### config.mk
export PLATFORM = ihp-sg13g2
export DESIGN_NAME = serial_shift_master
export DESIGN_NICKNAME = d
export VERILOG_FILES = /design/src/rtl/serial_shift_pkg.sv /design/src/rtl/serial_shift_master_sclk_phase_timer.sv /design/src/rtl/serial_shift_master.sv
export SDC_FILE = /design/constraint.sdc
export NUM_CORES = 1
export LEC_CHECK = 0
export ABC_CLOCK_PERIOD_IN_PS = 1100
export BUFFER_PORTS_ARGS = -buffer_cell sg13g2_buf_2
export CORE_ASPECT_RATIO = 1.2
export CORE_UTILIZATION = 50
export CTS_CLUSTER_DIAMETER = 200
export CTS_CLUSTER_SIZE = 6
export DETAILED_ROUTE_END_ITERATION = 12
export PLACE_DENSITY = 0.79
export SYNTH_ARGS = -nofsm -noshare
export SYNTH_HDL_FRONTEND = slang
export SYNTH_SLANG_ARGS = --single-unit
### constraint.sdc
create_clock -name i_clk -period 1.1 [get_ports i_clk]
set_clock_uncertainty 0.05 [all_clocks]
set_input_delay 0.33 -clock i_clk [delete_from_list [all_inputs] [get_ports i_clk]]
set_output_delay 0.33 -clock i_clk [all_outputs]
set_load 0.01 [all_outputs]
### src/rtl/serial_shift_pkg.sv
// ---------------------------------------------------------------------------
// serial_shift_pkg
// Shared types and constants for serial_shift_master and its phase timer.
//   state_t          : frame sequencer states
//   DEFAULT_DATA_W   : default bits per transfer
//   DEFAULT_CLK_DIV  : default clk cycles per sclk half-phase
//   TRAIL_MULT       : TRAIL phase length in units of CLK_DIV
// ---------------------------------------------------------------------------
package serial_shift_pkg;

    typedef enum logic [2:0] {
        IDLE  = 3'd0,
        SETUP = 3'd1,
        LOW   = 3'd2,
        HIGH  = 3'd3,
        TRAIL = 3'd4
    } state_t;

    localparam int DEFAULT_DATA_W  = 8;
    localparam int DEFAULT_CLK_DIV = 1;
    localparam int TRAIL_MULT      = 2;

endpackage

### src/rtl/serial_shift_master_sclk_phase_timer.sv
// ---------------------------------------------------------------------------
// sclk_phase_timer
// Down-counter that measures how long the sequencer stays in one state.
// Reloaded on every state change; o_phase_end is high in the last cycle of
// the phase.
//   i_clk       : system clock
//   i_rst_n     : asynchronous active-low reset
//   i_load      : reload the counter (state is changing this edge)
//   i_long      : the phase being entered is TRAIL (TRAIL_MULT*CLK_DIV long)
//   o_phase_end : current phase has reached its final cycle
// ---------------------------------------------------------------------------
module sclk_phase_timer
    import serial_shift_pkg::*;
#(
    parameter int CLK_DIV = DEFAULT_CLK_DIV
) (
    input  logic i_clk,
    input  logic i_rst_n,
    input  logic i_load,
    input  logic i_long,
    output logic o_phase_end
);

    localparam int CNT_W = $clog2(TRAIL_MULT * CLK_DIV + 1);
    localparam logic [CNT_W-1:0] SHORT_LOAD = CNT_W'(CLK_DIV - 1);
    localparam logic [CNT_W-1:0] LONG_LOAD  = CNT_W'(TRAIL_MULT * CLK_DIV - 1);

    logic [CNT_W-1:0] r_cnt;

    // Loading N-1 makes the phase last N cycles: the counter reaches zero in
    // the Nth cycle and the sequencer leaves the state on the following edge.
    always_ff @(posedge i_clk or negedge i_rst_n) begin
        if (!i_rst_n) begin
            r_cnt <= '0;
        end else if (i_load) begin
            r_cnt <= i_long ? LONG_LOAD : SHORT_LOAD;
        end else if (r_cnt != '0) begin
            r_cnt <= r_cnt - 1'b1;
        end
    end

    assign o_phase_end = (r_cnt == '0);

endmodule

### src/rtl/serial_shift_master.sv
// ---------------------------------------------------------------------------
// serial_shift_master
// Sequences one framed DATA_W-bit transfer on a serial shift-register port:
// drives sclk (idles high), active-low ce and sin (MSB first) and captures
// sout on each sclk rise. The captured word appears on o_rx_data together
// with the one-cycle o_done pulse.
//   i_clk      : system clock, rising edge
//   i_rst_n    : asynchronous active-low reset
//   i_start    : transfer request, sampled only in IDLE
//   i_tx_data  : word to send, latched when i_start is accepted
//   i_abort    : (ABORT_EN only) cut the frame short into TRAIL
//   o_busy     : frame in progress
//   o_done     : one-cycle end-of-frame pulse
//   o_rx_data  : last captured word, updated with o_done
//   o_sclk     : serial clock to the datapath
//   o_ce       : active-low chip enable to the datapath
//   o_sin      : serial data to the datapath
//   i_sout     : serial data from the datapath
// Optional build macro: ABORT_EN adds the i_abort port.
// ---------------------------------------------------------------------------
module serial_shift_master
    import serial_shift_pkg::*;
#(
    parameter int DATA_W  = DEFAULT_DATA_W,
    parameter int CLK_DIV = DEFAULT_CLK_DIV
) (
    input  logic              i_clk,
    input  logic              i_rst_n,
    input  logic              i_start,
    input  logic [DATA_W-1:0] i_tx_data,
`ifdef ABORT_EN
    input  logic              i_abort,
`endif
    output logic              o_busy,
    output logic              o_done,
    output logic [DATA_W-1:0] o_rx_data,
    output logic              o_sclk,
    output logic              o_ce,
    output logic              o_sin,
    input  logic              i_sout
);

    generate
        if (DATA_W < 2) begin : g_bad_data_w
            $error("serial_shift_master: DATA_W must be at least 2");
        end
        if (CLK_DIV < 1) begin : g_bad_clk_div
            $error("serial_shift_master: CLK_DIV must be at least 1");
        end
    endgenerate

    localparam int BIT_W = $clog2(DATA_W + 1);
    localparam logic [BIT_W-1:0] BIT_LAST = BIT_W'(DATA_W);

    state_t            r_state;
    state_t            w_state_next;
    logic [DATA_W-1:0] r_tx_sr;
    logic [DATA_W-1:0] r_rx_sr;
    logic [DATA_W-1:0] r_rx_data;
    logic [BIT_W-1:0]  r_bit_cnt;
    logic              r_done;
    logic              w_accept;
    logic              w_abort;
    logic              w_phase_end;
    logic              w_load;

`ifdef ABORT_EN
    assign w_abort = i_abort;
`else
    assign w_abort = 1'b0;
`endif

    // Next-state logic. The done cycle is already IDLE, but a start seen in
    // that cycle is refused so consecutive frames always have a ce-high gap.
    always_comb begin
        w_state_next = r_state;
        w_accept     = 1'b0;
        case (r_state)
            IDLE: begin
                if (i_start && !r_done) begin
                    w_accept     = 1'b1;
                    w_state_next = SETUP;
                end
            end
            SETUP: begin
                if (w_abort)          w_state_next = TRAIL;
                else if (w_phase_end) w_state_next = LOW;
            end
            LOW: begin
                if (w_abort)          w_state_next = TRAIL;
                else if (w_phase_end) w_state_next = HIGH;
            end
            HIGH: begin
                if (w_abort) begin
                    w_state_next = TRAIL;
                end else if (w_phase_end) begin
                    // r_bit_cnt already includes the bit sampled entering HIGH
                    w_state_next = (r_bit_cnt < BIT_LAST) ? LOW : TRAIL;
                end
            end
            TRAIL: begin
                if (w_phase_end) w_state_next = IDLE;
            end
            default: w_state_next = IDLE;
        endcase
    end

    // Pin outputs decode straight from the state register so an asynchronous
    // reset returns the port to its idle levels in the same cycle.
    always_comb begin
        o_sclk = 1'b1;
        o_ce   = 1'b1;
        o_busy = 1'b0;
        o_sin  = 1'b0;
        case (r_state)
            SETUP: begin
                o_ce   = 1'b0;
                o_busy = 1'b1;
            end
            LOW: begin
                o_sclk = 1'b0;
                o_ce   = 1'b0;
                o_busy = 1'b1;
                o_sin  = r_tx_sr[DATA_W-1];
            end
            HIGH: begin
                // sin is held through HIGH so it does not move at the sclk rise
                o_ce   = 1'b0;
                o_busy = 1'b1;
                o_sin  = r_tx_sr[DATA_W-1];
            end
            TRAIL: begin
                o_ce   = 1'b0;
                o_busy = 1'b1;
            end
            default: ;
        endcase
    end

    assign o_done    = r_done;
    assign o_rx_data = r_rx_data;

    assign w_load = (w_state_next != r_state);

    sclk_phase_timer #(
        .CLK_DIV (CLK_DIV)
    ) u_phase_timer (
        .i_clk       (i_clk),
        .i_rst_n     (i_rst_n),
        .i_load      (w_load),
        .i_long      (w_state_next == TRAIL),
        .o_phase_end (w_phase_end)
    );

    always_ff @(posedge i_clk or negedge i_rst_n) begin
        if (!i_rst_n) begin
            r_state   <= IDLE;
            r_tx_sr   <= '0;
            r_rx_sr   <= '0;
            r_rx_data <= '0;
            r_bit_cnt <= '0;
            r_done    <= 1'b0;
        end else begin
            r_state <= w_state_next;
            r_done  <= 1'b0;

            if (w_accept) begin
                r_tx_sr   <= i_tx_data;
                r_rx_sr   <= '0;
                r_bit_cnt <= '0;
            end

            // Capture on the edge that raises sclk
            if (r_state == LOW && w_state_next == HIGH) begin
                r_rx_sr   <= {r_rx_sr[DATA_W-2:0], i_sout};
                r_bit_cnt <= r_bit_cnt + 1'b1;
            end

            // Present the next bit only when sclk falls again
            if (r_state == HIGH && w_state_next == LOW) begin
                r_tx_sr <= {r_tx_sr[DATA_W-2:0], 1'b0};
            end

            if (r_state == TRAIL && w_state_next == IDLE) begin
                r_done    <= 1'b1;
                r_rx_data <= r_rx_sr;
            end
        end
    end

endmodule

-- Yosys cells after proc, flatten, opt, wreduce, memory -nomap -nowiden
Cells that the tools add are included.
- register bits: 34
- bits of input ports: 12
- output and inout port bits: 13
- logic and storage cells: 55
- add/subtract/negate cells: 2
- magnitude comparators: 1
- eq/ne operators: 8
- mux-type cells: 23
- reductions and logical operators: 14
- operator list (kind ; number):
    2-to-1 mux 8 bit ; 4
    2-to-1 mux 3 bit ; 6
    case mux 3 bit (5 select lines) ; 1
    == test 3 x 2 -> 1 bit (second input constant) ; 4
    2-to-1 mux 1 bit ; 8
    2-to-1 mux 4 bit ; 2
    nonzero test 2 bit ; 4
    == test 3 bit (second input constant) ; 2
    zero test 3 bit ; 2
    adder 4 x 1 -> 4 bit (second input constant) ; 1
    logical AND 1 bit ; 4
    < comparator 4 bit (second input constant) ; 1
    2-to-1 mux 2 bit ; 2
    OR reduction 4 bit ; 1
    == test 3 x 1 -> 1 bit (second input constant) ; 1
    inequality test 3 bit ; 1
    zero test 2 bit ; 1
    OR reduction 2 bit ; 1
    subtractor 2 x 1 -> 2 bit (second input constant) ; 1
    zero test 1 bit ; 1

-- Longest topological paths before layout
Gate-level depths: netlist (run 1).
- depth in word-level cells: 7
- mapped depth: 7
- mapped depth without buffers: 4

-- Cells and area by module
From an unflattened synthesis (run 1), not the netlist that was laid out.
- cells, all modules: 152
- area, all modules: 2826.6 sq um
- modules (own cells, without submodules) (module ; instances ; cells each ; area an instance (sq um) ; seq. area each (sq um)):
    serial_shift_master ; 1 ; 144 ; 2677.8 ; 1567.6
    sclk_phase_timer ; 1 ; 8 ; 148.8 ; 98.0

-- Worst setup path after synthesis (run 1)
OpenSTA, ideal clock, no wires.
- kind: reg-to-reg
- start: reg r_state[2]
- end: reg r_tx_sr[1]
- setup time: 0.122 ns
- arrival: 0.951 ns
- slack: -0.023 ns
- cell stages (with the launch flop): 7
- period minus slack after synthesis: 1.123 ns
- cell sequence: dfrbpq_1 -> buf_16 -> nand2b_2 -> nor4_2 -> or2_1 -> buf_8 -> o21ai_1
- word-level cells in the longest chain between the ends: 5
- elaborated cells on any way between the ends: 16
- those cells by class: 5 x eq/ne; 8 x mux; 3 x reduce/logical
- ends and longest elaborated chain (element ; RTL line ; RTL):
    from (decl) ; serial_shift_master.sv:55 ; state_t r_state;
    from (signal assigned) ; serial_shift_master.sv:164 ; r_state <= w_state_next;
    == test 3 bit, or another cell as far along ; serial_shift_master.sv:78 ; case (r_state)
    case mux 3 bit (5 select lines) ; serial_shift_master.sv:78 ;
    == test 3 x 2 -> 1 bit ; serial_shift_master.sv:180 ; if (r_state == HIGH && w_state_next == LOW) begin
    logical AND 1 bit ; serial_shift_master.sv:180 ;
    2-to-1 mux 8 bit / nonzero test 2 bit (equally long branches) ; -- ;
    to (signal assigned) ; serial_shift_master.sv:168 ; r_tx_sr <= i_tx_data;
    to (signal assigned) ; serial_shift_master.sv:181 ; r_tx_sr <= {r_tx_sr[DATA_W-2:0], 1'b0};
    to (decl) ; serial_shift_master.sv:57 ; logic [DATA_W-1:0] r_tx_sr;
Several ways; a longest one is shown, not always the timed one.
A chain may end at the register's enable or synchronous reset.

-- Worst setup path after layout (run 1)
- start: reg r_state[1]
- end: out o_sclk
- word-level cells in the longest chain between the ends: 2
- ends and longest elaborated chain (element ; RTL line ; RTL):
    == test 3 x 2 -> 1 bit ; serial_shift_master.sv:115 ; case (r_state)
    2-to-1 mux 1 bit ; serial_shift_master.sv:115 ;
    to (decl) ; serial_shift_master.sv:37 ; output logic o_sclk,
No other way between the ends.

==> results.cfg, run 1 <==
[sta]
slew_headroom = 0.9178
clock.fmax_mhz = 873.6
setup_slack_ns = -0.04472
final.setup.tns_ns = -0.09709
finalHoldViolCount = 0
final.period_utilization = 1.041
period_needed_ns = 1.145
worst_pin_slew_ns = 0.2062
finalSetupViolations = 4
slew_violations = 0
drv_fanout = 0
holdWs_ns = 0.2254
rsz0062_at_grt = true

[power]
post-layout-total-power_w = 0.004445
leakagePower_nw = 145.6
vdd_ir_drop_max_mv = 8.754
power.density_nw_per_um2 = 1331

[logic_synthesis]
synth_top_cell_area_share = 0.6032
syn_area_um2 = 2762
yosys_warnings = 1
avgSynthCellArea_um2 = 17.93
synth_area_leader_cell = dfrbpq_1
postSynthCellCount = 154
yosysSeqAreaShare = 0.6032
synth_cell_type_count = 27
yosys-top-cells-area = dfrbpq_1, o21ai_1, nand2_1
syn_nets = 166
ys_ff_latch = 34

[global_route]
grt_pass1_wl_mm = 7.862
grt_max_degree = 9
grt_pass1_vias = 1268
grt_usage = 0.05990
gr-max-usage-layer = Metal2
grt_util_metal3 = 0.08241
antenna_found_initial = 0
overflow = 0
grtUsagemetal4 = 0.001214
use_metal2 = 0.1675

[finish]
syn2layout_area_growth_pct = 20.89
final_cell_count_no_fill = 215
final_cell_mix = dfrbpq_1, buf_2, inv_1, o21ai_1, nand2_1
final_nets = 223
antenna_cells = 0
final_common_cell = dfrbpq_1
n_fill_cell = 272
design_area_um2 = 3339
final_layout_size_suffix_gt1_frac = 0.2651

[status]
violations = negative setup slack
status = finished, violations left

[cts]
numCtsBuffers = 9
cts-hold-fix-buffers = 0
cts_root_buffer = buf_4
clock_latency_ns = 0.22
clk_path_buf_depth = 2
clk_pin_slew_ns = 0.04
htreeDepth = 3
cts_sinks = 34
cts_tree = done

[detailed_routing]
drc = 0
num_vias = 1271
drtAntennaViolNets = 0
wl_per_cell_um = 22.27
firstDrtPassIters = 4
vias_per_cell = 5.912
routed_wl_mm = 4.788
drt_iter0_markers = 74

[worst_setup_path]
cp.arrival_ns = 0.76
critPathMaxFanout = 3
crit_start = r_state[1]
end_kind = primary output
path_class = reg -> out
critPathLaunchType = flip-flop
r2r_slack_ns = 0.03
required_ns = 0.72
r2r_start = r_state[2]

[place]
hpwlAfterDp_mm = 3.506
post-place-cells = 188
port-buffer-count = 24
gp_congestion = 0.4776
placed_area_um2 = 3005

[die]
die-area_um2 = 11970
ios = 25
die_h_um = 116.4
initial_utilization = 0.5177
die_x_um = 102.8
n_tap_cell = 0
core_area_um2 = 5334
fp-row-count = 21

[flow_run]
max_cap_viol_count = 0

[worst_hold_path]
hold_class = reg -> reg
min_from = u_phase_timer.r_cnt[0]
[cell type report]
cell class,instances,area (um2),share of cell area
timing repair buffer,54,509.8,0.1527
clock buffer,9,130.6,0.03913
inverter,21,114.3,0.03424
multi-input combinational,91,880.0,0.2636
sequential,34,1671,0.5005
clock inverter,6,32.66,0.009783
[timing repair]
action	in CTS	in global routing
setup buffers	8	4
endpoints found under the setup margin	19	29
resized for setup	14	5
pin swaps	3	6
[path summary, 6_finish.rpt]
check / endpoint / cells past startpoint
hold reg to reg: u_phase_timer.r_cnt[0] / 1
setup / recovery: o_sclk / 4
setup reg to reg: r_tx_sr[2] / 6
min in group asynchronous: o_rx_data[6] / 2
hold / removal: u_phase_timer.r_cnt[0] / 1
max in group asynchronous: r_tx_sr[7] / 2
[flip-flops by register name (all words and copies together), names as in the netlist]
register,cells
r_bit_cnt,4
r_rx_sr,8
o_rx_data,8
r_state,3
o_done,1
r_tx_sr,8
u_phase_timer.r_cnt,2
[metal layers]
layer / wire length (um) / vias to the layer above
Metal5: 0 / -
Metal2: 2697 / 562
Metal1: - / 663
Metal3: 1874 / 46
Metal4: 216 / 0
[report_power, final]
group          switching, W  total (W)  internal [W]
clock network      0.000291   0.000607      0.000316
logic              0.000723    0.00134      0.000615
registers          0.000162    0.00250       0.00234
[per-stage QoR]
| step | setup slack [ns] | util |
|---|---|---|
| 2_1_floorplan | 0.003158 | - |
| 3_3_place_gp | 0.02677 | 0.5633 |
| 3_5_place_dp | -0.01317 | 0.5633 |
| 4_1_cts | -0.04576 | 0.6170 |
| 5_1_grt | -0.1002 | 0.6259 |
| 6_report | -0.04472 | 0.6259 |
[worst max-delay path, stage by stage (launching register included)]
cell	delay, ns
dfrbpq_2	0.22
buf_8	0.08
nor2b_2	0.11
nand2_1	0.06
buf_2	0.09
[Yosys cell counts]
cell,instances
a21o_1,1
a21oi_1,5
a22oi_1,7
and3_1,2
and4_1,1
buf_1,2
buf_16,1
buf_2,3
buf_4,1
buf_8,1
dfrbpq_1,34
inv_1,21
nand2_1,22
nand2b_2,1
nand3_1,5
nand3b_1,1
nand4_1,2
nor2_1,6
nor2b_1,1
nor3_1,1
nor3_2,1
nor4_1,1
nor4_2,1
o21ai_1,27
or2_1,3
or4_2,1
xnor2_1,2
[cell families (layout without fill, tap and decap cells)]
family / count (synthesis) / after routing / synth area share
and+or+nand+nor: 49 / 49 / 0.1623
AOI/OAI and AO/OA: 40 / 40 / 0.1372
DFF: 34 / 34 / 0.6032
buffers and inverters: 29 / 90 / 0.08674
xor gates and xnor gates: 2 / 2 / 0.01051
(Power assumes the default switching activity.)
==> run 2, diff against run 1 <==
Settings changed: PLACE_DENSITY 0.79 to 0.77.
==> results.cfg, run 2 (same netlist as run 1, synthesis figures left out) <==
[detailed_routing]
firstDrtPassIters = 4
drt_iter0_markers = 123
routed_wl_mm = 5.395
drtAntennaViolNets = 0
vias_per_cell = 6.000
wl_per_cell_um = 25.09
drc = 0
num_vias = 1290

[sta]
slew_violations = 0
rsz0062_at_grt = true
final.setup.tns_ns = -0.3736
slew_headroom = 0.9064
finalSetupViolations = 15
final.period_utilization = 1.090
period_needed_ns = 1.199
setup_slack_ns = -0.09949
drv_fanout = 0
finalHoldViolCount = 0
clock.fmax_mhz = 833.7
worst_pin_slew_ns = 0.2347

[global_route]
grt_pass1_wl_mm = 8.596
grt_pass1_vias = 1298
grt_usage = 0.06692
antenna_found_initial = 0
grt_max_degree = 9
overflow = 0

[worst_setup_path]
max_stage_delay_ns = 0.21
critPathLaunchType = flip-flop
critPathMaxFanout = 3
worst_path_dominant_cell_family = buffers and inverters
cp_slowest_cell = dfrbpq_2
critPathBufInv = 3
required_ns = 0.72
path_cells = buf_1 -> buf_2 -> nand2b_2 -> nor2_2 -> buf_2
end_kind = primary output
path_class = reg -> out
cp.arrival_ns = 0.82
cp_common_cell = buf_2
r2r_slack_ns = -0.03

[power]
clock_power_share = 0.137
p_int_w = 0.003297
p_comb_frac = 0.309
p_switching_w = 0.001237
p_sw_frac = 0.2728
seqPwrFrac = 0.554
leakagePower_nw = 142.6
power.density_nw_per_um2 = 1341
vdd_ir_drop_max_mv = 8.105

[status]
violations = negative setup slack
status = finished, violations left

[finish]
final_nets = 223
fin_util = 0.6340
antenna_cells = 0
multi_input_area_um2 = 880.0
regArea_um2 = 1671
final_layout_size_suffix_gt1_frac = 0.2837
n_fill_cell = 274
design_area_um2 = 3382
syn2layout_area_growth_pct = 22.47
final_cell_mix = dfrbpq_1, buf_2, inv_1, o21ai_1, nand2_1
final_common_cell = dfrbpq_1

[flow_run]
max_cap_viol_count = 0

[die]
die-area_um2 = 11970
fp-row-count = 21
die_h_um = 116.4
n_tap_cell = 0
ios = 25
initial_utilization = 0.5177
die_x_um = 102.8
core_area_um2 = 5334

[cts]
clk_path_buf_depth = 2
htreeDepth = 3
cts_tree = done
cts_root_buffer = buf_4
clk_pin_slew_ns = 0.04
cts_sinks = 34
clock_latency_ns = 0.22
numCtsBuffers = 9

[place]
gp_congestion = 0.4596
placed_area_um2 = 3026
dp_worst_setup_slack_ns = 0.01740
hpwlAfterDp_mm = 3.800
port-buffer-count = 24

[worst_hold_path]
hold_class = in -> reg
-- run 2: worst min-delay path, stage by stage --
cell and delay, ns:
buf_2 0.06, nand2_1 0.03, o21ai_1 0.04
-- run 2: layout make-up --
| cell class | instances | share of cell area |
|---|---|---|
| clock buffers | 9 | 0.03863 |
| repair buffers | 54 | 0.1636 |
| inverters | 21 | 0.03380 |
| multi-input cells | 91 | 0.2602 |
| clock inverters | 6 | 0.009657 |
| flip-flops and latches | 34 | 0.4941 |
-- run 2: what timing repair did --
item	in CTS	in global routing
pin swaps	2	18
setup buffers	5	7
endpoints found under the setup margin	4	28
hold endpoints to repair	0	0
resized for setup	9	14
hold buffers	0	0
-- run 2: path summary, 6_finish.rpt --
check / start / endpoint / cells after the start
worst max-delay path: r_state[1] / o_sin / 5
worst min-delay path: i_sout / r_rx_sr[0] / 3
max in group asynchronous: i_rst_n / o_rx_data[1] / 2
min in group asynchronous: i_rst_n / r_rx_sr[3] / 1
worst min register to register: u_phase_timer.r_cnt[0] / u_phase_timer.r_cnt[0] / 1
worst max register to register: r_state[1] / r_tx_sr[3] / 8
-- run 2: routing by layer --
layer   wire (um)  track usage  up-vias
Metal5          0            0        -
Metal1          -            -      658
Metal4        407     0.005663        0
Metal3       1948      0.08511       61
Metal2       3039       0.1922      571
-- run 2: stage by stage --
step	hold slack [ns]	power, W	std cells
finish	0.2214	0.004534	215
global route	0.2080	0.004792	215
CTS	0.2149	0.004404	208
detailed placement	0.2214	0.003700	188
global placement	0.2141	0.003607	188
floorplan	0.1989	0.003267	154
-- run 2: power groups by stage --
| stage | sequential, W | clock (W) | combinational, W |
|---|---|---|---|
| finish | 0.00251 | 0.000619 | 0.00140 |
| global route | 0.00255 | 0.000680 | 0.00156 |
| CTS | 0.00250 | 0.000627 | 0.00127 |
| detailed placement | 0.00252 | 0 | 0.00118 |
| global placement | 0.00250 | 0 | 0.00111 |
| floorplan | 0.00250 | 0 | 0.000765 |
==> run 3, diff against run 2 <==
Settings changed: CAP_MARGIN from default to 10, GPL_TIMING_DRIVEN from default to 0, RECOVER_POWER from default to 50.
==> results.cfg, run 3 (same netlist as run 1, synthesis figures left out) <==
[finish]
syn2layout_area_growth_pct = 36.01
n_fill_cell = 228
final_common_cell = buf_2
final_layout_size_suffix_gt1_frac = 0.3189
design_area_um2 = 3756
antenna_cells = 0
multi_input_area_um2 = 899.9
final_nets = 262
final_cell_mix = buf_2, buf_1, dfrbpq_1
regArea_um2 = 1671

[sta]
rsz0062_at_grt = true
finalSetupViolations = 23
finalHoldViolCount = 0
setup_slack_ns = -0.2077
slew_violations = 0
drv_fanout = 0
slew_headroom = 0.9015
period_needed_ns = 1.308
final.setup.tns_ns = -4.007
final.period_utilization = 1.189
holdWs_ns = 0.2311
clock.fmax_mhz = 764.7
worst_pin_slew_ns = 0.2469

[power]
p_switching_w = 0.001456
power.density_nw_per_um2 = 1346
vdd_ir_drop_max_mv = 12.65
p_comb_frac = 0.376
post-layout-total-power_w = 0.005054
clock_power_share = 0.126
leakagePower_nw = 129.4
p_sw_frac = 0.2881
p_int_w = 0.003598
seqPwrFrac = 0.498

[cts]
htreeDepth = 3
cts_root_buffer = buf_4
cts_tree = done
clk_path_buf_depth = 2
numCtsBuffers = 9
clock_latency_ns = 0.22
clk_pin_slew_ns = 0.04
cts-hold-fix-buffers = 0
cts_sinks = 34

[detailed_routing]
routed_wl_mm = 6.689
wl_per_cell_um = 26.33
wl_metal2_mm = 3.729
num_vias = 1596
drt_iter0_markers = 124
firstDrtPassIters = 5
wl_metal3_mm = 2.311
drc = 0
metal4_length_um = 648
drtAntennaViolNets = 0
vias_per_cell = 6.283

[die]
die-area_um2 = 11970
n_tap_cell = 0
fp-row-count = 21
initial_utilization = 0.5177
ios = 25
die_x_um = 102.8
core_area_um2 = 5334
die_h_um = 116.4

[status]
status = finished, violations left
violations = negative setup slack

[worst_setup_path]
critPathLaunchType = flip-flop
end_kind = flip-flop
max_stage_delay_ns = 0.21
worst_path_dominant_cell_family = buffers and inverters
cp.arrival_ns = 1.36
cp_common_cell = buf_1
path_class = reg -> reg
cp_slowest_cell = dfrbpq_2
path_cells = buf_1 -> buf_1 -> nand2b_2 -> buf_8 -> buf_1 -> nor4_2 -> buf_2 -> or2_1 -> buf_8 -> o21ai_1
required_ns = 1.15
critPathBufInv = 6
critPathMaxFanout = 7

[global_route]
grt_pass1_wl_mm = 9.792
antenna_found_initial = 0
overflow = 0
grt_usage = 0.07698
grt_max_degree = 9
grt_pass1_vias = 1497

[place]
gp_congestion = 0.4745
placed_area_um2 = 3074
port-buffer-count = 24
hpwlAfterDp_mm = 3.673

[worst_hold_path]
hold_class = in -> reg

[flow_run]
max_cap_viol_count = 0
==> run 3: path summary, 6_finish.rpt <==
check	startpoint	endpoint	slack, ns	cells after the start
max in group asynchronous	i_rst_n	o_done	0.31	3
hold reg to reg	o_rx_data[1]	o_rx_data[1]	0.24	2
setup reg to reg	r_state[1]	r_tx_sr[3]	-0.21	10
setup / recovery	r_state[1]	r_tx_sr[3]	-0.21	10
min in group asynchronous	i_rst_n	r_rx_sr[1]	0.40	2
hold / removal	i_tx_data[0]	r_tx_sr[0]	0.23	3
==> run 3: repair_timing <==
| item | 4_1_cts | 5_1_grt |
|---|---|---|
| pin swaps | 9 | 14 |
| gates resized for setup | 30 | 23 |
| endpoints found under the setup margin | 36 | 34 |
| setup buffers | 34 | 24 |
==> run 3: power groups by stage <==
stage / clock (W) / combinational, W / sequential (W)
after floorplan: 0 / 0.000765 / 0.00250
after global placement: 0 / 0.00111 / 0.00249
after detailed placement: 0 / 0.00122 / 0.00251
after CTS: 0.000628 / 0.00160 / 0.00251
after global routing: 0.000709 / 0.00206 / 0.00255
final: 0.000635 / 0.00190 / 0.00252
==> run 3: worst register-to-register path, stage delays in order (launching register included) <==
cell and delay (ns):
dfrbpq_2 0.21, buf_1 0.09, buf_1 0.09, nand2b_2 0.10
buf_8 0.10, buf_1 0.07, nor4_2 0.11, buf_2 0.13
or2_1 0.10, buf_8 0.09, o21ai_1 0.06
==> run 3: cell type report <==
class                      count  area share
clock buffer                   9     0.03478
multi-input combinational     91      0.2396
timing repair buffer          89      0.2261
buffer                         4     0.01498
sequential                    34      0.4449
inverter                      21     0.03092
clock inverter                 6    0.008696
==> run 3: metrics by stage <==
step | cells | worst slack, ns | util
floorplan | 154 | 0.003158 | -
global placement | 178 | -0.1383 | 0.5585
detailed placement | 191 | -0.4705 | 0.5762
CTS | 234 | -0.1567 | 0.6643
global route | 254 | -0.2986 | 0.7041
finish | 254 | -0.2077 | 0.7041
==> run 3: layer usage <==
layer,global-route usage,up-vias,share of wire
Metal5,0,-,0
Metal4,0.01011,0,0.097
Metal3,0.09594,110,0.35
Metal2,0.2201,744,0.56
Metal1,-,742,-
